This run uses the ASAP7 PDK with modified .lib files. The gates' delay, capacitance and power values were changed, so the results differ from those of the original ASAP7. The other PDK files (.lef, .gds, wire RC) are unchanged.

--- src/rtl/sr_74595_framebuf.sv ---
// sr_74595_framebuf
// Double-buffered row bitmap store feeding the 74595 scan driver.
// A producer fills the back buffer row by row, then requests a commit.
// The buffers swap only on a scanner frame_start pulse, so the display
// never shows a half-updated frame. With COPY_ON_SWAP=1 the freshly
// displayed front is copied into the new back buffer, one row per cycle,
// so the producer can patch single rows on top of the current image.

module sr_74595_framebuf #(
  parameter int ROWS         = 4,
  parameter int COLS         = 8,
  parameter int COPY_ON_SWAP = 1,
  localparam int RW          = $clog2(ROWS)
) (
  input  logic            clk_16mhz,
  input  logic            rst_n,
  input  logic            wr_valid,
  output logic            wr_ready,
  input  logic [RW-1:0]   wr_row,
  input  logic [COLS-1:0] wr_data,
  input  logic            wr_commit,
  input  logic            frame_start,
  input  logic [RW-1:0]   rd_row,
  output logic [COLS-1:0] rd_data,
  output logic            swap_done,
  output logic            busy
);

  typedef enum logic [1:0] {
    ST_IDLE    = 2'd0,
    ST_PENDING = 2'd1,
    ST_COPY    = 2'd2
  } state_t;

  // Control state
  state_t          state_q, state_d;
  logic [RW-1:0]   cnt_q, cnt_d;
  logic            front_sel_q, front_sel_d;

  // Registered outputs
  logic [COLS-1:0] rd_data_q;
  logic            wr_ready_q, wr_ready_d;
  logic            busy_q, busy_d;
  logic            swap_done_q, swap_done_d;

  // Storage: buf0/buf1, front is selected by front_sel_q
  logic [COLS-1:0] buf0_q [ROWS];
  logic [COLS-1:0] buf1_q [ROWS];

  // Back-buffer write port (producer write or copy step)
  logic            back_we_s;
  logic [RW-1:0]   back_row_s;
  logic [COLS-1:0] back_data_s;
  logic [COLS-1:0] copy_src_s;
  logic [COLS-1:0] front_rd_s;

  // Front-buffer row being copied during COPY
  always_comb begin
    if (front_sel_q) begin
      copy_src_s = buf1_q[cnt_q];
    end else begin
      copy_src_s = buf0_q[cnt_q];
    end
  end

  // Front-buffer row requested by the scanner
  always_comb begin
    if (front_sel_q) begin
      front_rd_s = buf1_q[rd_row];
    end else begin
      front_rd_s = buf0_q[rd_row];
    end
  end

  // Next-state logic: commit handshake, frame-aligned swap, copy sequencing
  always_comb begin
    state_d     = state_q;
    cnt_d       = cnt_q;
    front_sel_d = front_sel_q;
    swap_done_d = 1'b0;
    case (state_q)
      ST_IDLE: begin
        // A frame_start arriving with the commit is deliberately ignored:
        // the swap must wait for a frame boundary seen after acceptance.
        if (wr_commit) begin
          state_d = ST_PENDING;
        end else begin
          state_d = ST_IDLE;
        end
      end
      ST_PENDING: begin
        if (frame_start) begin
          front_sel_d = ~front_sel_q;
          swap_done_d = 1'b1;
          cnt_d       = {RW{1'b0}};
          if (COPY_ON_SWAP != 0) begin
            state_d = ST_COPY;
          end else begin
            state_d = ST_IDLE;
          end
        end else begin
          state_d = ST_PENDING;
        end
      end
      ST_COPY: begin
        // frame_start is ignored here; exactly ROWS cycles are spent copying
        cnt_d = cnt_q + RW'(1);
        if (cnt_q == RW'(ROWS - 1)) begin
          state_d = ST_IDLE;
        end else begin
          state_d = ST_COPY;
        end
      end
      default: begin
        state_d = ST_IDLE;
        cnt_d   = {RW{1'b0}};
      end
    endcase
  end

  // Back-buffer write selection: producer writes in IDLE, copy in COPY
  always_comb begin
    back_we_s   = 1'b0;
    back_row_s  = wr_row;
    back_data_s = wr_data;
    case (state_q)
      ST_IDLE: begin
        if (wr_valid) begin
          back_we_s = 1'b1;
        end else begin
          back_we_s = 1'b0;
        end
      end
      ST_COPY: begin
        back_we_s   = 1'b1;
        back_row_s  = cnt_q;
        back_data_s = copy_src_s;
      end
      default: begin
        back_we_s = 1'b0;
      end
    endcase
  end

  // Output decode from the next state so the flags are registered
  always_comb begin
    wr_ready_d = (state_d == ST_IDLE);
    busy_d     = (state_d != ST_IDLE);
  end

  // Control and output registers
  always_ff @(posedge clk_16mhz or negedge rst_n) begin
    if (!rst_n) begin
      state_q     <= ST_IDLE;
      cnt_q       <= {RW{1'b0}};
      front_sel_q <= 1'b0;
      rd_data_q   <= {COLS{1'b0}};
      wr_ready_q  <= 1'b1;
      busy_q      <= 1'b0;
      swap_done_q <= 1'b0;
    end else begin
      state_q     <= state_d;
      cnt_q       <= cnt_d;
      front_sel_q <= front_sel_d;
      // Reads use the front selection before any swap on this edge
      rd_data_q   <= front_rd_s;
      wr_ready_q  <= wr_ready_d;
      busy_q      <= busy_d;
      swap_done_q <= swap_done_d;
    end
  end

  // Buffer storage: only the back buffer is ever written
  always_ff @(posedge clk_16mhz or negedge rst_n) begin
    if (!rst_n) begin
      for (int r = 0; r < ROWS; r++) begin
        buf0_q[r] <= {COLS{1'b0}};
        buf1_q[r] <= {COLS{1'b0}};
      end
    end else begin
      if (back_we_s) begin
        if (front_sel_q) begin
          buf0_q[back_row_s] <= back_data_s;
        end else begin
          buf1_q[back_row_s] <= back_data_s;
        end
      end
    end
  end

  assign wr_ready  = wr_ready_q;
  assign rd_data   = rd_data_q;
  assign busy      = busy_q;
  assign swap_done = swap_done_q;

endmodule

--- config.mk ---
export PLATFORM = asap7
export DESIGN_NAME = sr_74595_framebuf
export DESIGN_NICKNAME = d
export VERILOG_FILES = /design/src/rtl/sr_74595_framebuf.sv
export SDC_FILE = /design/constraint.sdc
export NUM_CORES = 1
export LEC_CHECK = 0
export ABC_AREA = 1
export BC_NLDM_LIB_FILES = /design/modified/asap7sc7p5t_AO_RVT_FF_nldm_211120.lib /design/modified/asap7sc7p5t_INVBUF_RVT_FF_nldm_220122.lib /design/modified/asap7sc7p5t_OA_RVT_FF_nldm_211120.lib /design/modified/asap7sc7p5t_SIMPLE_RVT_FF_nldm_211120.lib /design/modified/asap7sc7p5t_SEQ_RVT_FF_nldm_220123.lib
export BUFFER_PORTS_ARGS = -buffer_cell BUFx4_ASAP7_75t_R
export CAP_MARGIN = 15
export CORE_MARGIN = 2.5
export CORE_UTILIZATION = 42
export CORNER = BC
export CTS_CLUSTER_SIZE = 40
export DETAILED_ROUTE_END_ITERATION = 10
export GPL_TIMING_DRIVEN = 0
export PLACE_DENSITY = 0.68
export SETUP_SLACK_MARGIN = 2.0
export SLEW_MARGIN = 20
export SYNTH_ARGS = -nofsm -noshare
export SYNTH_HDL_FRONTEND = slang
export SYNTH_SLANG_ARGS = --single-unit
--- constraint.sdc ---
# times in ps, capacitances in fF
create_clock -name clk_16mhz -period 289 [get_ports clk_16mhz]
set_input_delay 72.25 -clock clk_16mhz [delete_from_list [all_inputs] [get_ports clk_16mhz]]
set_output_delay 72.25 -clock clk_16mhz [all_outputs]
set_load 1 [all_outputs]
--- asap7_excerpts/config.mk ---
# Excerpt of asap7/config.mk
# The design's config.mk overrides what is set with ?=.
export DONT_USE_CELLS          = *x1p*_ASAP7* *xp*_ASAP7*
export DONT_USE_CELLS          += SDF* ICG*
export MIN_ROUTING_LAYER       ?= M2
export MIN_CLK_ROUTING_LAYER   ?= M4
export MAX_ROUTING_LAYER       ?= M7
--- asap7_excerpts/tech.lef ---
# Excerpt of asap7/lef/asap7_tech_1x_201209.lef
LAYER M1
  TYPE ROUTING ;
  DIRECTION VERTICAL ;
  PITCH 0.036 ;
  WIDTH 0.018 ;
END M1
LAYER M2
  TYPE ROUTING ;
  DIRECTION HORIZONTAL ;
  WIDTH 0.018 ;
  PITCH 0.045 0.036 ;
END M2
LAYER M3
  TYPE ROUTING ;
  DIRECTION VERTICAL ;
  PITCH 0.036 ;
  WIDTH 0.018 ;
END M3
LAYER M4
  TYPE ROUTING ;
  DIRECTION HORIZONTAL ;
  PITCH 0.048 ;
  WIDTH 0.024 ;
END M4
LAYER M5
  TYPE ROUTING ;
  DIRECTION VERTICAL ;
  PITCH 0.048 ;
  WIDTH 0.024 ;
END M5
LAYER M6
  TYPE ROUTING ;
  DIRECTION HORIZONTAL ;
  PITCH 0.064 ;
  WIDTH 0.032 ;
END M6
LAYER M7
  TYPE ROUTING ;
  DIRECTION VERTICAL ;
  PITCH 0.064 ;
  WIDTH 0.032 ;
  TYPE ROUTING ;
  DIRECTION VERTICAL ;
END M7
# Excerpt of asap7/lef/asap7sc7p5t_28_R_1x_220121a.lef
SITE asap7sc7p5t
  CLASS CORE ;
  SIZE 0.054 BY 0.270 ;
END asap7sc7p5t
--- asap7_excerpts/setRC.tcl ---
# Excerpt of asap7/setRC.tcl
# kohm/um and fF/um, for estimates until the routed wires are extracted.
set_layer_rc -layer M2 -resistance 4.62311E-02 -capacitance 1.84542E-01
set_layer_rc -layer M3 -resistance 3.63251E-02 -capacitance 1.53955E-01
set_layer_rc -layer M4 -resistance 2.03083E-02 -capacitance 1.89434E-01
set_layer_rc -layer M5 -resistance 1.93005E-02 -capacitance 1.71593E-01
set_layer_rc -layer M6 -resistance 1.18619E-02 -capacitance 1.76146E-01
set_layer_rc -layer M7 -resistance 1.25311E-02 -capacitance 1.47030E-01
set_wire_rc -signal -resistance 3.23151E-02 -capacitance 1.73323E-01
set_wire_rc -clock -resistance 5.13971E-02 -capacitance 1.44549E-01
--- asap7_excerpts/modified/cells.lib ---
/* modified .lib: these are not the original PDK's values */
/* An excerpt, not the whole library; the values are the modified ones that the flow read. Cells:
   for some kinds of gate, the type with the most instances after synthesis of the first run. Some
   cells of the worst setup path after layout of the first run are included. Some of that path's
   arcs have their delay table, with only the index points near the path's slews and loads. Further
   tables are examples, with their first few index points only. Units and nominal conditions, the
   same in each file, are given once. Other cells, attributes and tables are omitted. */
/* /design/modified/asap7sc7p5t_AO_RVT_FF_nldm_211120.lib (modified) */
library (asap7sc7p5t_AO_RVT_FF_nldm_211120) {
  delay_model : table_lookup;
  capacitive_load_unit (1,ff);
  leakage_power_unit : "1pW";
  time_unit : "1ps";
  voltage_unit : "1V";
  nom_voltage : 0.77;
  lu_table_template (delay_template_7x7_x1) {
    variable_1 : input_net_transition;
    variable_2 : total_output_net_capacitance;
  }
  power_lut_template (power_template_7x7_x1) {
    variable_1 : input_transition_time;
    variable_2 : total_output_net_capacitance;
  }
  cell (AOI21x1_ASAP7_75t_R) {
    area : 0.11664;
    leakage_power () {
      value : 73.5213;
    }
    pin (Y) {
      direction : output;
      function : "(!A1 * !B) + (!A2 * !B)";
      timing () {
        related_pin : "A2";
        timing_sense : negative_unate;
        timing_type : combinational;
        cell_rise (delay_template_7x7_x1) {
          index_1 ("10, 20, 40");
          index_2 ("0.72, 1.44, 2.88, 5.76, 11.52, 23.04");
          values ( \
            "6.84486, 8.31698, 11.2014, 16.9016, 28.3298, 51.0571", \
            "8.25591, 9.95678, 13.0751, 18.8315, 30.2431, 52.9586", \
            "10.2858, 12.3463, 15.9748, 22.4043, 34.0033, 56.6138" \
          );
        }
      }
      internal_power () {
        related_pin : "B";
        when : "(!A1 * !A2)";
        rise_power (power_template_7x7_x1) {
          index_1 ("5, 10, 20");
          index_2 ("0.36, 0.72");
          values ( \
            "0.230608, 0.234003", \
            "0.226727, 0.228611", \
            "0.229741, 0.230415" \
          );
        }
      }
    }
    pin (A1) {
      direction : input;
      capacitance : 1.09102;
    }
    pin (A2) {
      direction : input;
      capacitance : 0.958998;
    }
    pin (B) {
      direction : input;
      capacitance : 1.09263;
    }
  }
}
/* /design/modified/asap7sc7p5t_INVBUF_RVT_FF_nldm_220122.lib (modified) */
library (asap7sc7p5t_INVBUF_RVT_FF_nldm_211120) {
  lu_table_template (delay_template_7x7_x1) {
    variable_1 : input_net_transition;
    variable_2 : total_output_net_capacitance;
  }
  cell (BUFx2_ASAP7_75t_R) {
    area : 0.0729;
    leakage_power () {
      value : 64.3642;
    }
    pin (Y) {
      direction : output;
      function : "A";
    }
    pin (A) {
      direction : input;
      capacitance : 0.727073;
    }
  }
  cell (BUFx6f_ASAP7_75t_R) {
    area : 0.1458;
    pin (Y) {
      direction : output;
      function : "A";
      timing () {
        related_pin : "A";
        timing_sense : positive_unate;
        timing_type : combinational;
        cell_fall (delay_template_7x7_x1) {
          index_1 ("20, 40");
          index_2 ("11.52, 23.04");
          values ( \
            "17.4678, 21.5413", \
            "21.3578, 25.5192" \
          );
        }
      }
    }
    pin (A) {
      direction : input;
      capacitance : 1.67978;
    }
  }
  cell (INVx1_ASAP7_75t_R) {
    area : 0.04374;
    leakage_power () {
      value : 20.5482;
    }
    pin (Y) {
      direction : output;
      function : "!A";
    }
    pin (A) {
      direction : input;
      capacitance : 0.622182;
    }
  }
  cell (INVx4_ASAP7_75t_R) {
    area : 0.08748;
    pin (Y) {
      direction : output;
      function : "!A";
      timing () {
        related_pin : "A";
        timing_sense : negative_unate;
        timing_type : combinational;
        cell_rise (delay_template_7x7_x1) {
          index_1 ("40, 80");
          index_2 ("2.88, 5.76");
          values ( \
            "9.09232, 12.3336", \
            "12.1865, 16.6132" \
          );
        }
      }
    }
    pin (A) {
      direction : input;
      capacitance : 2.3599;
    }
  }
}
/* /design/modified/asap7sc7p5t_OA_RVT_FF_nldm_211120.lib (modified) */
library (asap7sc7p5t_OA_RVT_FF_nldm_211120) {
  lu_table_template (delay_template_7x7_x1) {
    variable_1 : input_net_transition;
    variable_2 : total_output_net_capacitance;
  }
  cell (OAI21x1_ASAP7_75t_R) {
    area : 0.11664;
    leakage_power () {
      value : 49.4503;
    }
    pin (Y) {
      direction : output;
      function : "(!A1 * !A2) + (!B)";
      timing () {
        related_pin : "A1";
        timing_sense : negative_unate;
        timing_type : combinational;
        cell_rise (delay_template_7x7_x1) {
          index_1 ("5, 10, 20");
          index_2 ("0.72, 1.44");
          values ( \
            "5.79432, 7.25043", \
            "6.93844, 8.3717", \
            "8.84784, 10.6206" \
          );
        }
      }
    }
    pin (A1) {
      direction : input;
      capacitance : 1.28878;
    }
    pin (A2) {
      direction : input;
      capacitance : 1.12208;
    }
    pin (B) {
      direction : input;
      capacitance : 1.43405;
    }
  }
}
/* /design/modified/asap7sc7p5t_SIMPLE_RVT_FF_nldm_211120.lib (modified) */
library (asap7sc7p5t_SIMPLE_RVT_FF_nldm_250407) {
  lu_table_template (delay_template_7x7) {
    variable_1 : input_net_transition;
    variable_2 : total_output_net_capacitance;
  }
  power_lut_template (power_template_7x7) {
    variable_1 : input_transition_time;
    variable_2 : total_output_net_capacitance;
  }
  cell (AND2x2_ASAP7_75t_R) {
    area : 0.08748;
    cell_leakage_power : 108.754;
    leakage_power () {
      value : 108.754;
    }
    pin (Y) {
      direction : output;
      function : "(A * B)";
      timing () {
        related_pin : "A";
        timing_sense : positive_unate;
        timing_type : combinational;
        cell_rise (delay_template_7x7) {
          index_1 ("5, 10, 20");
          index_2 ("1.44, 2.88");
          values ( \
            "15.3928, 18.0285", \
            "16.4202, 19.0534", \
            "18.2538, 20.901" \
          );
        }
      }
    }
    pin (A) {
      direction : input;
      capacitance : 0.554216;
    }
    pin (B) {
      direction : input;
      capacitance : 0.565471;
    }
  }
  cell (NAND2x1_ASAP7_75t_R) {
    area : 0.08748;
    cell_leakage_power : 75.2135;
    leakage_power () {
      value : 75.2135;
    }
    pin (Y) {
      direction : output;
      function : "(!A) + (!B)";
      timing () {
        related_pin : "A";
        timing_sense : negative_unate;
        timing_type : combinational;
        cell_rise (delay_template_7x7) {
          index_1 ("5, 10, 20");
          index_2 ("0.72, 1.44");
          values ( \
            "10.2365, 12.8795", \
            "12.4001, 15.0588", \
            "16.2285, 19.392" \
          );
        }
      }
    }
    pin (A) {
      direction : input;
      capacitance : 1.18688;
    }
    pin (B) {
      direction : input;
      capacitance : 1.1886;
    }
  }
  cell (NOR2x1_ASAP7_75t_R) {
    area : 0.08748;
    cell_leakage_power : 35.7809;
    leakage_power () {
      value : 35.7809;
    }
    pin (Y) {
      direction : output;
      function : "(!A * !B)";
      internal_power () {
        related_pin : "B";
        rise_power (power_template_7x7) {
          index_1 ("5, 10, 20");
          index_2 ("0.72, 1.44, 2.88");
          values ( \
            "0.36715, 0.375634, 0.382459", \
            "0.357716, 0.364752, 0.374025", \
            "0.356049, 0.359619, 0.365533" \
          );
        }
      }
    }
    pin (A) {
      direction : input;
      capacitance : 1.13302;
    }
    pin (B) {
      direction : input;
      capacitance : 1.14836;
    }
  }
  cell (NOR2x2_ASAP7_75t_R) {
    area : 0.1458;
    pin (Y) {
      direction : output;
      function : "(!A * !B)";
      timing () {
        related_pin : "B";
        timing_sense : negative_unate;
        timing_type : combinational;
        cell_fall (delay_template_7x7) {
          index_1 ("5, 10, 20");
          index_2 ("5.76, 11.52");
          values ( \
            "10.4091, 16.7197", \
            "11.822, 18.1769", \
            "14.6445, 21.0915" \
          );
        }
      }
    }
    pin (A) {
      direction : input;
      capacitance : 2.19264;
    }
    pin (B) {
      direction : input;
      capacitance : 2.31564;
    }
  }
  cell (TIEHIx1_ASAP7_75t_R) {
    area : 0.04374;
    cell_leakage_power : 0.804307;
    leakage_power () {
      value : 0.804307;
    }
    pin (H) {
      direction : output;
      function : "1";
    }
  }
  cell (XOR2x2_ASAP7_75t_R) {
    area : 0.16038;
    cell_leakage_power : 138.794;
    leakage_power () {
      value : 138.794;
    }
    pin (Y) {
      direction : output;
      function : "(A * !B) + (!A * B)";
      timing () {
        related_pin : "A";
        timing_sense : non_unate;
        timing_type : combinational;
        cell_rise (delay_template_7x7) {
          index_1 ("5, 10");
          index_2 ("1.44, 2.88");
          values ( \
            "29.1039, 32.3611", \
            "30.9526, 34.2151" \
          );
        }
      }
    }
    pin (A) {
      direction : input;
      capacitance : 0.995826;
    }
    pin (B) {
      direction : input;
      capacitance : 1.08174;
    }
  }
}
/* /design/modified/asap7sc7p5t_SEQ_RVT_FF_nldm_220123.lib (modified) */
library (asap7sc7p5t_SEQ_RVT_FF_nldm_220123) {
  lu_table_template (delay_template_7x7) {
    variable_1 : input_net_transition;
    variable_2 : total_output_net_capacitance;
  }
  power_lut_template (passive_power_template_7x1) {
    variable_1 : input_transition_time;
  }
  cell (DFFASRHQNx1_ASAP7_75t_R) {
    area : 0.37908;
    leakage_power () {
      value : 112.496;
    }
    pin (QN) {
      direction : output;
      function : "IQN";
      timing () {
        related_pin : "CLK";
        timing_sense : non_unate;
        timing_type : rising_edge;
        cell_fall (delay_template_7x7) {
          index_1 ("5, 10, 20, 40");
          index_2 ("5.76, 11.52, 23.04");
          values ( \
            "51.8787, 66.1716, 91.6857", \
            "53.2909, 67.5833, 93.0755", \
            "55.8716, 70.1615, 95.6487", \
            "59.6854, 73.984, 99.5026" \
          );
        }
      }
    }
    pin (CLK) {
      direction : input;
      capacitance : 0.503152;
      internal_power () {
        when : "(!D * !RESETN * !SETN * !QN)";
        rise_power (passive_power_template_7x1) {
          index_1 ("5, 10, 20");
          values ( \
            "0.197355, 0.194499, 0.191733" \
          );
        }
      }
    }
    pin (D) {
      direction : input;
      capacitance : 0.623429;
    }
    pin (RESETN) {
      direction : input;
      capacitance : 0.802909;
    }
    pin (SETN) {
      direction : input;
      capacitance : 1.16446;
    }
    ff (IQN,IQNN) {
      clear : "!SETN";
      clocked_on : "CLK";
      next_state : "!D";
      preset : "!RESETN";
    }
  }
}
The following results are with the modified .lib, not the original.
; ---- Use of the excerpt's cells after synthesis of the first run
[synth_cells_by_type]
columns = lib_cell, n, total_area_um2
row1 = AOI21x1, 185, 21.578
row2 = INVx1, 85, 3.718
row3 = DFFASRHQNx1, 80, 30.326
row4 = NOR2x1, 45, 3.937
row5 = BUFx2, 24, 1.750
row6 = OAI21x1, 18, 2.100
row7 = NAND2x1, 16, 1.400
row8 = AND2x2, 9, 0.787
row9 = BUFx6f, 5, 0.729
row10 = NOR2x2, 5, 0.729
row11 = XOR2x2, 1, 0.160
row12 = INVx4, 1, 0.087
row13 = TIEHIx1, 1, 0.044
row14 = other types (7), 101, 10.031
row15 = total, 576, 77.376

; ---- Slew, load and delay along the final worst setup path of the first run
; Extracted parasitics: loads include the wires, and delays are computed at the effective capacitance, not at the whole load.
[layout_path_start]
path_type = reg2reg
launch_clk_at_ps = 41.3
[layout_arcs]
columns = lib_cell, pins, edge_in_out, wire_delay_in_ps, input_transition_ps, load_fF, arc_delay_ps
row1 = DFFASRHQNx1, CLK to QN, rise to fall, 0.0, 15.7, 7.57, 59.0
row2 = INVx4, A to Y, fall to rise, 0.6, 47.0, 5.38, 12.3
row3 = NOR2x2, B to Y, rise to fall, 0.7, 16.2, 9.01, 16.6
row4 = AOI21x1, A2 to Y, fall to rise, 1.4, 30.3, 12.03, 31.7
row5 = NOR2x2, A to Y, rise to fall, 3.9, 62.6, 8.57, 27.6
row6 = BUFx6f, A to Y, fall to fall, 1.7, 36.2, 13.12, 19.1
row7 = AOI21x1, A2 to Y, fall to rise, 4.7, 20.4, 1.16, 9.3
row8 = AOI21x1, B to Y, rise to fall, 0.1, 12.2, 0.76, 5.4
[layout_path_end]
arrival_ps = 235.3
required_ps = 325.5
path_slack_ps = 90.3

The following results are with the modified .lib, not the original.
==> metrics, run 1 <==
status=completed; setup_tns=0 ps; Die ar.=345 um^2; postcts setup bufs=0; CP Cell Sequence=INVx4, NOR2x2, AOI21x1, NOR2x2, BUFx6f, AOI21x1, AOI21x1; Num CTS Buffers=9; wl on M2=722 um; 1st-iter DRT viols=124; gpl congestion=0.605; largest net degree at the start of global routing=81; Worst setup SP type=flip-flop; vias in the first global route=5,015; Post-synth ARST share=1.00; Initial Util=0.433; root buffer cell=BUFx4; Clock Skews=approximately 3.5 ps; hold buffers post-CTS=0; die width=18.6 um; wire length on M3=959 um; critical path class=flip-flop to flip-flop; largest area contributor in the netlist=DFFASRHQNx1; Top delay family on crit path=flip-flops; Port Buffers=27; NetSw=1360 uW; Avg WL per Cell=2.43 um; Slew headroom=0.272; final period utilization=0.688; fin. max-slew vios=0; dominant synthesized flop cell=DFFASRHQNx1; antenna viol nets, final=0; Max VDD drop=6.11 mV; post-cts repair resize count=0; most instantiated library cell after synthesis=AOI21x1; Max Clock Freq=5.03 GHz; power share of the sequential group=0.270; DRT Wirelength=~1.9 mm; Mapped Avg Cell Area=about 0.13 um^2; CTS clk-pin slew, worst paths=17 ps; global-route wire length before repair=2.94 mm; Clk pwr share=0.103; Die Height=18.6 um; Via density=7.17; share of cells above drive strength 1=0.159; worst hold path class=input port to asynchronous set/reset pin; Leak=around 0.027 uW; grt ovf=0; M4 Wirelength=208 um; mapped cell area=77.4 um^2; crit path DAT=~240 ps; endpoints failing setup=0; post-synth top area share=0.392; RSZ-0062 raised after global routing=no; maxcap violations=0; Fillers=roughly 910; Worst EP required=approximately 330 ps; Num Clock Sinks=80; row cnt=49; cell count after synthesis=576; fin nets=710; Synth area leaders=DFFASRHQNx1, AOI21x1, AO21x1; TritonCTS clock tree=built; net switching fraction of the power=0.588; Finished Layout Cells=796; Period minus WS final=199 ps; DRC Markers=0; Syn. warnings=1; total I/O pin count=28; drt pass-1 iters=4; Top cell by count, worst path=AOI21x1; Crit path largest cell delay=between 50 and 60 ps; placed cell count=780; dpl hpwl=1.48 mm; Ant. Diodes=0; core area=179 um^2; Clock Latency Late Sink=42 ps; post-synthesis sequential element count=80; Logic pwr share=0.627; Cell Pwr Density=26,200 nW/um^2; Cell Int Power=roughly 950 uW; Commonest cells post-synth=AOI21x1, INVx1, DFFASRHQNx1; Worst setup EP type=flip-flop; clock buffer depth=2; register area share after synthesis=0.392; Worst Path Buf+Inv=2; synth unique cells=20; final hold vios=0; GRT Total Usage=0.0689; via count=5,709; H-tree level count=3; Crit Path Max Fanout=10; Area Overhead vs Synth=13.6%; measured slew at the worst slew-check pin=233 ps; slowest cell on the critical path=DFFASRHQNx1
worst register-to-register path: cells and delay by family (launching register included):
kind	cells	stage delay, ps
flops	1	59
compound gates	3	53
simple gates	2	49
buf+inv	2	34
layout make-up:
type                    instances  area [um^2]  share of cell area
clock buffers                  12         1.27              0.0144
well taps                      98         2.86              0.0325
multi-input cells             372         40.1               0.457
repair buffers                 27         2.76              0.0313
inverters                      90         4.04              0.0459
flip-flops and latches         80         30.3               0.345
clock inverters                 4        0.204             0.00232
tie cells                      80         3.50              0.0398
plain buffers                  33         2.83              0.0322
power groups by stage:
| stage | Sequential [uW] | Clock [uW] | Combinational (uW) |
|---|---|---|---|
| 2_1_floorplan | 597 | 0 | 1190 |
| 3_3_place_gp | 623 | 0 | 1420 |
| 3_5_place_dp | 627 | 0 | 1440 |
| 4_1_cts | 621 | 240 | 1440 |
| 5_1_grt | 634 | 253 | 1520 |
| 6_report | 622 | 237 | 1440 |
path summary, 6_finish.rpt:
kind,end,slack (ps),startpoint,depth (start not counted)
max,buf0_q[28]$_DFFE_PN0P_,90,state_q[0]$_DFF_PN0_,7
min,buf0_q[27]$_DFFE_PN0P_,38,rst_n,1
max reg2reg,buf0_q[28]$_DFFE_PN0P_,90,state_q[0]$_DFF_PN0_,7
min reg2reg,rd_data[6]$_DFF_PN0_,41,buf0_q[22]$_DFFE_PN0P_,2
max in group asynchronous,rd_data[2]$_DFF_PN0_,176,rst_n,1
min in group clk_16mhz,rd_data[6]$_DFF_PN0_,41,buf0_q[22]$_DFFE_PN0P_,2
per-layer routing:
metal | vias to the layer above | track usage | share of wire
M3 | 385 | 0.140 | 0.50
M6 | 0 | 0 | 0
M7 | - | 0 | 0
M4 | 36 | 0.0188 | 0.11
M2 | 3223 | 0.158 | 0.37
M5 | 0 | 0.0167 | 0.022
M1 | 2065 | - | -
flip-flops by register name (all words and copies together), names as in the netlist:
register     cells
wr_ready         1
cnt_q            2
busy             1
buf1_q          32
front_sel_q      1
rd_data          8
buf0_q          32
swap_done        1
state_q          2
cell usage in the layout, fill, tap and decap left out, drive strengths merged:
| cell type | n |
|---|---|
| AOI21 | 185 |
| INV | 94 |
| DFFASRHQN | 80 |
| TIEHI | 80 |
| BUF | 72 |
| AO21 | 58 |
| NOR2 | 50 |
| OA21 | 18 |
| OAI21 | 18 |
| NAND2 | 16 |
| AND2 | 9 |
| AOI22 | 8 |
| NOR3 | 8 |
| AND3 | 1 |
| XOR2 | 1 |
metrics by stage:
step,worst slack [ps],util,area [um^2],power [uW],hold slack (ps)
after floorplan,112,-,80.8,1780,38.8
after global placement,85.1,0.484,86.4,2050,40.5
after detailed placement,83.7,0.484,86.4,2070,41.4
after CTS,93.6,0.492,87.9,2310,41.7
after global routing,83.6,0.492,87.9,2410,42.5
final,90.3,0.492,87.9,2300,38.3
cells by family (layout without fill, tap and decap cells):
logic type | count (synthesis) | in the layout | synth area share
flip-flops | 80 | 80 | 0.392
AO/OA/AOI/OAI | 287 | 287 | 0.410
XOR/XNOR | 1 | 1 | 0.00207
other | 1 | 80 | 0.000565
AND/OR/NAND/NOR | 84 | 84 | 0.106
buffers and inverters | 123 | 166 | 0.0888
Note: power is estimated with default switching activity, not from simulation.
==> inputs of run 2 (changes only) <==
--- a/config.mk
+++ b/config.mk
@@ -5,7 +5,7 @@
 export SDC_FILE = /design/constraint.sdc
 export NUM_CORES = 1
 export LEC_CHECK = 0
-export ABC_AREA = 1
+export ABC_AREA = 0
 export BC_NLDM_LIB_FILES = /design/modified/asap7sc7p5t_AO_RVT_FF_nldm_211120.lib /design/modified/asap7sc7p5t_INVBUF_RVT_FF_nldm_220122.lib /design/modified/asap7sc7p5t_OA_RVT_FF_nldm_211120.lib /design/modified/asap7sc7p5t_SIMPLE_RVT_FF_nldm_211120.lib /design/modified/asap7sc7p5t_SEQ_RVT_FF_nldm_220123.lib
 export BUFFER_PORTS_ARGS = -buffer_cell BUFx4_ASAP7_75t_R
 export CAP_MARGIN = 15
@@ -15,7 +15,7 @@
 export CTS_CLUSTER_SIZE = 40
 export DETAILED_ROUTE_END_ITERATION = 10
 export GPL_TIMING_DRIVEN = 0
-export PLACE_DENSITY = 0.68
+export PLACE_DENSITY = 0.71
 export SETUP_SLACK_MARGIN = 2.0
 export SLEW_MARGIN = 20
 export SYNTH_ARGS = -nofsm -noshare
==> constraint.sdc (replaced) <==
# times in ps, capacitances in fF
create_clock -name clk_16mhz -period 175 [get_ports clk_16mhz]
set_input_delay 43.75 -clock clk_16mhz [delete_from_list [all_inputs] [get_ports clk_16mhz]]
set_output_delay 43.75 -clock clk_16mhz [all_outputs]
set_load 1 [all_outputs]
The following results are with the modified .lib, not the original.
==> metrics, run 2 <==
status=completed; largest net degree at the start of global routing=81 (unchanged); Via density=7.17 (about the same); antenna viol nets, final=0 (unchanged); cell count after synthesis=530 (-8.0%); 1st-iter DRT viols=146 (+18%); clock buffer depth=2 (unchanged); worst hold path class=input port to asynchronous set/reset pin; Fillers=874 (-3.7%); Crit Path Max Fanout=10 (unchanged); Area Overhead vs Synth=16.6%; Initial Util=0.434 (+0.00127); fin nets=674 (-5.1%); Slew headroom=0.537 (+0.265); Worst setup EP type=flip-flop; most frequent cells in the layout=AO21x1, DFFASRHQNx1, TIEHIx1, NOR2x1, INVx1; post-synthesis sequential element count=80 (unchanged); Avg WL per Cell=2.27 um (-6.5%); register area share after synthesis=0.424 (+0.0325); row cnt=47 (-4.1%); RSZ-0062 raised after global routing=yes; Ant. Diodes=0 (unchanged); CTS clk-pin slew, worst paths=17 ps (about the same); Die ar.=326 um^2 (-5.6%); Mapped Avg Cell Area=0.135 um^2 (+0.37%); Pwr Total=3450 uW (+50%); total I/O pin count=28 (unchanged); Leak=0.0310 uW (+16%); DRC Markers=0 (unchanged); Num CTS Buffers=9 (unchanged); core area=164 um^2 (-7.9%); crit path DAT=200 ps (-35 ps); Cell Pwr Density=41,400 nW/um^2 (+58%); endpoints failing setup=0 (unchanged); H-tree level count=3 (unchanged); RR Endpoint=buf1_q[17]$_DFFE_PN0P_; commonest non-fill, non-tap cell in the layout=AO21x1; post-synth top area share=0.424 (+0.0325); most instantiated library cell after synthesis=AO21x1; Num Clock Sinks=80 (unchanged); Top cell by count, worst path=AO21x1; DRT Wirelength=1.72 mm (-11%); Worst Path Buf+Inv=3 (+1); slowest cell on the critical path=DFFASRHQNx1; Crit path largest cell delay=41 ps (-18 ps); Die Height=18.0 um (-2.9%); maxcap violations=0 (unchanged); synth unique cells=30 (+50%); Top delay family on crit path=compound AO/OA/AOI/OAI gates; share of cells above drive strength 1=0.299 (+0.140); largest area contributor in the netlist=DFFASRHQNx1; r2r startpoint=cnt_q[0]$_DFFE_PN0P_; mapped cell area=71.5 um^2 (-7.6%); Post-synth ARST share=1.00 (unchanged); sequential cell area=30.3 um^2 (unchanged); Clock Skews=3.01 ps (-0.479 ps); critical path class=flip-flop to flip-flop; R2R cell count=7 (unchanged); Worst EP required=205 ps (-121 ps); measured slew at the worst slew-check pin=148 ps (-84.7 ps); Commonest cells post-synth=AO21x1, DFFASRHQNx1, NOR2x1; setup_tns=0 ps (unchanged); Syn. warnings=1 (unchanged); hold buffers post-CTS=0 (unchanged); drt pass-1 iters=4 (unchanged); Clk pwr share=0.112 (+0.009); Worst setup SP type=flip-flop; Period minus WS final=171 ps (-28.0 ps); vias in the first global route=4,752 (-5.2%); Multi-input gate area=35.5 um^2 (-12%); final hold vios=0 (unchanged); grt ovf=0 (unchanged); gpl congestion=0.593 (-2.0%); die width=18.0 um (-2.9%); root buffer cell=BUFx4; Reg2Reg Setup Slack=4 ps (-86 ps); global-route wire length before repair=2.63 mm (-11%); power share of the sequential group=0.291 (+0.021); GRT Total Usage=0.0640 (-0.00492); Synth area leaders=DFFASRHQNx1, AO21x1, NOR2x1; CP Cell Sequence=BUFx6f, BUFx4f, BUFx3, AO21x1, AO21x1, OA31x2, AO21x1; dominant synthesized flop cell=DFFASRHQNx1; Max VDD drop=7.78 mV (+27%); Clock Latency Late Sink=42 ps (about the same); Cell Int Power=1740 uW (+83%); via count=5,422 (-5.0%); NetSw=1710 uW (+26%); Logic pwr share=0.597 (-0.030); fin. max-slew vios=0 (unchanged); dpl hpwl=1.28 mm (-13%); TritonCTS clock tree=built; Max Clock Freq=5.86 GHz (+16%); Port Buffers=26 (-3.7%); final period utilization=0.975 (+0.288); net switching fraction of the power=0.496 (-0.0921)
-- run 2: changes by cell type after synthesis, sizes merged, moves of 16 or more --
cell   change
AO21      +67
AOI21    -185
INV       -37
NAND2     +29
NOR2      +27
OA211     +43
OAI21     -16
-- run 2: cell type report --
cell class                      instances  area share
Tap cell                               94      0.0329
Clock inverter                          5     0.00420
Sequential cell                        80       0.364
Tie cell                               80      0.0420
Timing Repair Buffer                   39      0.0471
Inverter                               53      0.0290
Buffer                                 32      0.0409
Clock buffer                           11      0.0138
Multi-Input combinational cell        362       0.426
-- run 2: worst register-to-register path, stage delays in order (launching register included) --
cell	delay (ps)
DFFASRHQNx1	41
BUFx6f	15
BUFx4f	17
BUFx3	17
AO21x1	16
AO21x1	14
OA31x2	24
AO21x1	14
-- run 2: what timing repair did --
| item | in CTS | in global routing |
|---|---|---|
| pin swaps | 0 | 9 |
| setup buffers | 5 | 6 |
| cloned | 1 | 2 |
| resized for setup | 4 | 15 |
| setup endpoints to repair | 64 | 57 |
-- run 2: cells by family after synthesis --
group                     share of synthesized area
AOI/OAI and AO/OA                             0.302
DFF                                           0.424
xor gates and xnor gates                    0.00224
and+or+nand+nor                               0.187
buffers and inverters                        0.0837
other                                      0.000612
-- run 2: worst max-delay path by stage --
stage / from / to / slack [ps] / depth (start not counted)
after CTS: cnt_q[0]$_DFFE_PN0P_ / buf1_q[21]$_DFFE_PN0P_ / 3 / 7
after detailed placement: state_q[0]$_DFF_PN0_ / buf0_q[6]$_DFFE_PN0P_ / -7 / 7
after global routing: cnt_q[0]$_DFFE_PN0P_ / buf1_q[22]$_DFFE_PN0P_ / 0.8 / 7
after floorplan: state_q[0]$_DFF_PN0_ / buf1_q[21]$_DFFE_PN0P_ / 5 / 7
final: cnt_q[0]$_DFFE_PN0P_ / buf1_q[17]$_DFFE_PN0P_ / 4 / 7
after global placement: state_q[0]$_DFF_PN0_ / buf0_q[6]$_DFFE_PN0P_ / -6 / 7
-- run 2: power by group through the flow --
stage                     Sequential [uW]  Clock [uW]  Combinational, uW
after global routing                 1030         413               2150
after detailed placement             1040           0               1890
after global placement               1030           0               1870
after floorplan                       993           0               1550
after CTS                            1010         390               1970
final                                1010         385               2060
-- run 2: metal layers --
layer	wire length (um)	up-vias	part of all wire	global-route usage
M2	626	3033	0.36	0.147
M3	858	393	0.50	0.130
M7	0	-	0	0
M1	-	1963	-	-
M6	0	0	0	0
M4	186	33	0.11	0.0141
M5	46	0	0.027	0.0187
-- run 2: per-stage QoR --
| stage | hold WS, ps | std cells | util | setup slack (ps) | area, um^2 |
|---|---|---|---|---|---|
| 2_1_floorplan | 20.0 | 609 | - | 5.15 | 74.9 |
| 3_3_place_gp | 45.7 | 729 | 0.488 | -6.30 | 80.3 |
| 3_5_place_dp | 45.8 | 729 | 0.488 | -6.91 | 80.3 |
| 4_1_cts | 17.5 | 751 | 0.502 | 3.23 | 82.5 |
| 5_1_grt | 17.4 | 756 | 0.507 | 0.791 | 83.3 |
| 6_report | 18.8 | 756 | 0.507 | 4.30 | 83.3 |
==> inputs of run 3 (changes only) <==
--- a/config.mk
+++ b/config.mk
@@ -5,7 +5,7 @@
 export SDC_FILE = /design/constraint.sdc
 export NUM_CORES = 1
 export LEC_CHECK = 0
-export ABC_AREA = 0
+export ABC_AREA = 1
 export BC_NLDM_LIB_FILES = /design/modified/asap7sc7p5t_AO_RVT_FF_nldm_211120.lib /design/modified/asap7sc7p5t_INVBUF_RVT_FF_nldm_220122.lib /design/modified/asap7sc7p5t_OA_RVT_FF_nldm_211120.lib /design/modified/asap7sc7p5t_SIMPLE_RVT_FF_nldm_211120.lib /design/modified/asap7sc7p5t_SEQ_RVT_FF_nldm_220123.lib
 export BUFFER_PORTS_ARGS = -buffer_cell BUFx4_ASAP7_75t_R
 export CAP_MARGIN = 15
@@ -15,7 +15,7 @@
 export CTS_CLUSTER_SIZE = 40
 export DETAILED_ROUTE_END_ITERATION = 10
 export GPL_TIMING_DRIVEN = 0
-export PLACE_DENSITY = 0.71
+export PLACE_DENSITY = 0.7
 export SETUP_SLACK_MARGIN = 2.0
 export SLEW_MARGIN = 20
 export SYNTH_ARGS = -nofsm -noshare
The following results are with the modified .lib, not the original.
==> metrics, run 3 (synthesis gave the netlist of run 1 again) <==
status=complete, but fails checks; failing checks=slew limit; vias in the first global route=5,149 (+8.4%); Avg WL per Cell=2.42 um (+6.4%); Max Clock Freq=5.84 GHz (-0.26%); Final Cell Area=92.5 um^2 (+11%); Slew headroom=-0.00220 (-0.539); root buffer cell=BUFx4; Period minus WS final=171 ps (+0.447 ps); drt pass-1 iters=4 (unchanged); placed cell count=780 (+7.0%); Num CTS Buffers=9 (unchanged); Pwr Total=4110 uW (+19%); final period utilization=0.978 (+0.00255); H-tree level count=3 (unchanged); Worst setup EP type=flip-flop; die width=18.6 um (+2.9%); most frequent cells in the layout=AOI21x1, INVx1, DFFASRHQNx1, TIEHIx1, AO21x1; Worst Path Buf+Inv=3 (unchanged); CTS clk-pin slew, worst paths=19 ps (+2 ps); slowest cell on the critical path=DFFASRHQNx1; DRC Markers=0 (unchanged); dpl hpwl=1.49 mm (+16%); largest net degree at the start of global routing=81 (unchanged); Placed Instance Area=86.4 um^2 (+7.6%); clock buffer depth=2 (unchanged); RSZ-0062 raised after global routing=no; critical path class=flip-flop to flip-flop; Finished Layout Cells=821 (+8.6%); 1st-iter DRT viols=110 (-25%); hold buffers post-CTS=0 (unchanged); Port Buffers=27 (+3.8%); Worst EP required=205 ps (about the same); global-route wire length before repair=2.97 mm (+13%); commonest non-fill, non-tap cell in the layout=AOI21x1; Ant. Diodes=0 (unchanged); core area=179 um^2 (+8.6%); share of cells above drive strength 1=0.205 (-0.0944); gpl congestion=0.590 (-0.57%); measured slew at the worst slew-check pin=321 ps (+172 ps); Via density=7.12 (-0.77%); Clock Latency Late Sink=43 ps (about the same); antenna viol nets, final=0 (unchanged); Initial Util=0.433 (-0.00127); final hold vios=0 (unchanged); Clock Skews=3.77 ps (+0.757 ps); row cnt=49 (+4.3%); Die ar.=345 um^2 (+6.0%); total I/O pin count=28 (unchanged); CP Cell Sequence=BUFx3, INVx4, BUFx4f, AOI21x1, AOI21x1, OAI21x1, AOI21x1, AOI21x1; Crit Path Max Fanout=10 (unchanged); Worst setup SP type=flip-flop; Cell Pwr Density=44,500 nW/um^2 (+7.3%); maxcap violations=0 (unchanged); Num Clock Sinks=80 (unchanged); fin. max-slew vios=5 (+5); Leak=0.0296 uW (-4.7%); crit path DAT=201 ps (about the same); fin nets=735 (+9.1%); Crit path largest cell delay=39 ps (-2 ps); grt ovf=0 (unchanged); GRT Total Usage=0.0701 (+0.00616); Die Height=18.6 um (+2.9%); DRT Wirelength=1.98 mm (+16%); Top cell by count, worst path=AOI21x1; worst hold path class=input port to asynchronous set/reset pin; via count=5,843 (+7.8%); TritonCTS clock tree=built; Max VDD drop=9.31 mV (+20%); Area Overhead vs Synth=19.5%; Hold WS=0.286 ps (-18.5 ps); endpoints failing setup=0 (unchanged); Top delay family on crit path=compound AO/OA/AOI/OAI gates
run 3: changes by cell type in the layout (fill, tap and decap cells not counted), moves of 11 or more:
cell / before / now
AO21x1: 118 / 58
AOI21x1: 0 / 185
INVx1: 50 / 84
NAND2x1: 43 / 16
NOR2x1: 74 / 45
OA211x2: 43 / 0
OA21x2: 29 / 18
OAI21x1: 2 / 18
run 3: path summary, 6_finish.rpt:
check,startpoint,end,slack [ps],cells past startpoint
max,cnt_q[0]$_DFFE_PN0P_,buf1_q[8]$_DFFE_PN0P_,4,8
min,rst_n,buf0_q[26]$_DFFE_PN0P_,0.3,1
max reg2reg,cnt_q[0]$_DFFE_PN0P_,buf1_q[8]$_DFFE_PN0P_,4,8
max in group asynchronous,rst_n,buf0_q[23]$_DFFE_PN0P_,68,1
min in group clk_16mhz,wr_commit,state_q[0]$_DFF_PN0_,20,3
min reg2reg,buf0_q[22]$_DFFE_PN0P_,rd_data[6]$_DFF_PN0_,40,2
run 3: per-layer routing:
| metal | global-route usage | wire length [um] |
|---|---|---|
| M6 | 0 | 0 |
| M4 | 0.0232 | 251 |
| M2 | 0.159 | 697 |
| M7 | 0 | 0 |
| M5 | 0.0137 | 37 |
| M3 | 0.143 | 997 |
run 3: per-stage QoR:
| step | utilization | TNS (ps) | setup slack (ps) |
|---|---|---|---|
| CTS | 0.515 | 0 | 1.64 |
| finish | 0.518 | 0 | 3.85 |
| global route | 0.518 | 0 | 1.52 |
| global placement | 0.484 | -1019 | -18.0 |
| detailed placement | 0.484 | -1104 | -19.6 |
| floorplan | - | 0 | 1.05 |
run 3: report_power, final:
group / internal, uW / switching, uW / leakage (uW)
sequential: 735 / 294 / 0.00567
combinational: 847 / 1820 / 0.0230
clock: 149 / 265 / 0.000870
total: 1730 / 2380 / 0.0296
run 3: repair_timing:
item                       CTS  global route
setup endpoints to repair   64            58
pin swaps                   14             3
setup buffers               22             3
gates resized for setup     17            11
run 3: area by class of cell:
class | count | area, um^2
buffer | 33 | 3.11
clock buffer | 11 | 1.15
clock inverter | 5 | 0.467
fill | 894 | 86.1
inverter | 90 | 4.11
multi-input combinational | 372 | 41.2
sequential | 80 | 30.3
tap | 98 | 2.86
tie | 80 | 3.50
timing repair buffer | 52 | 5.76
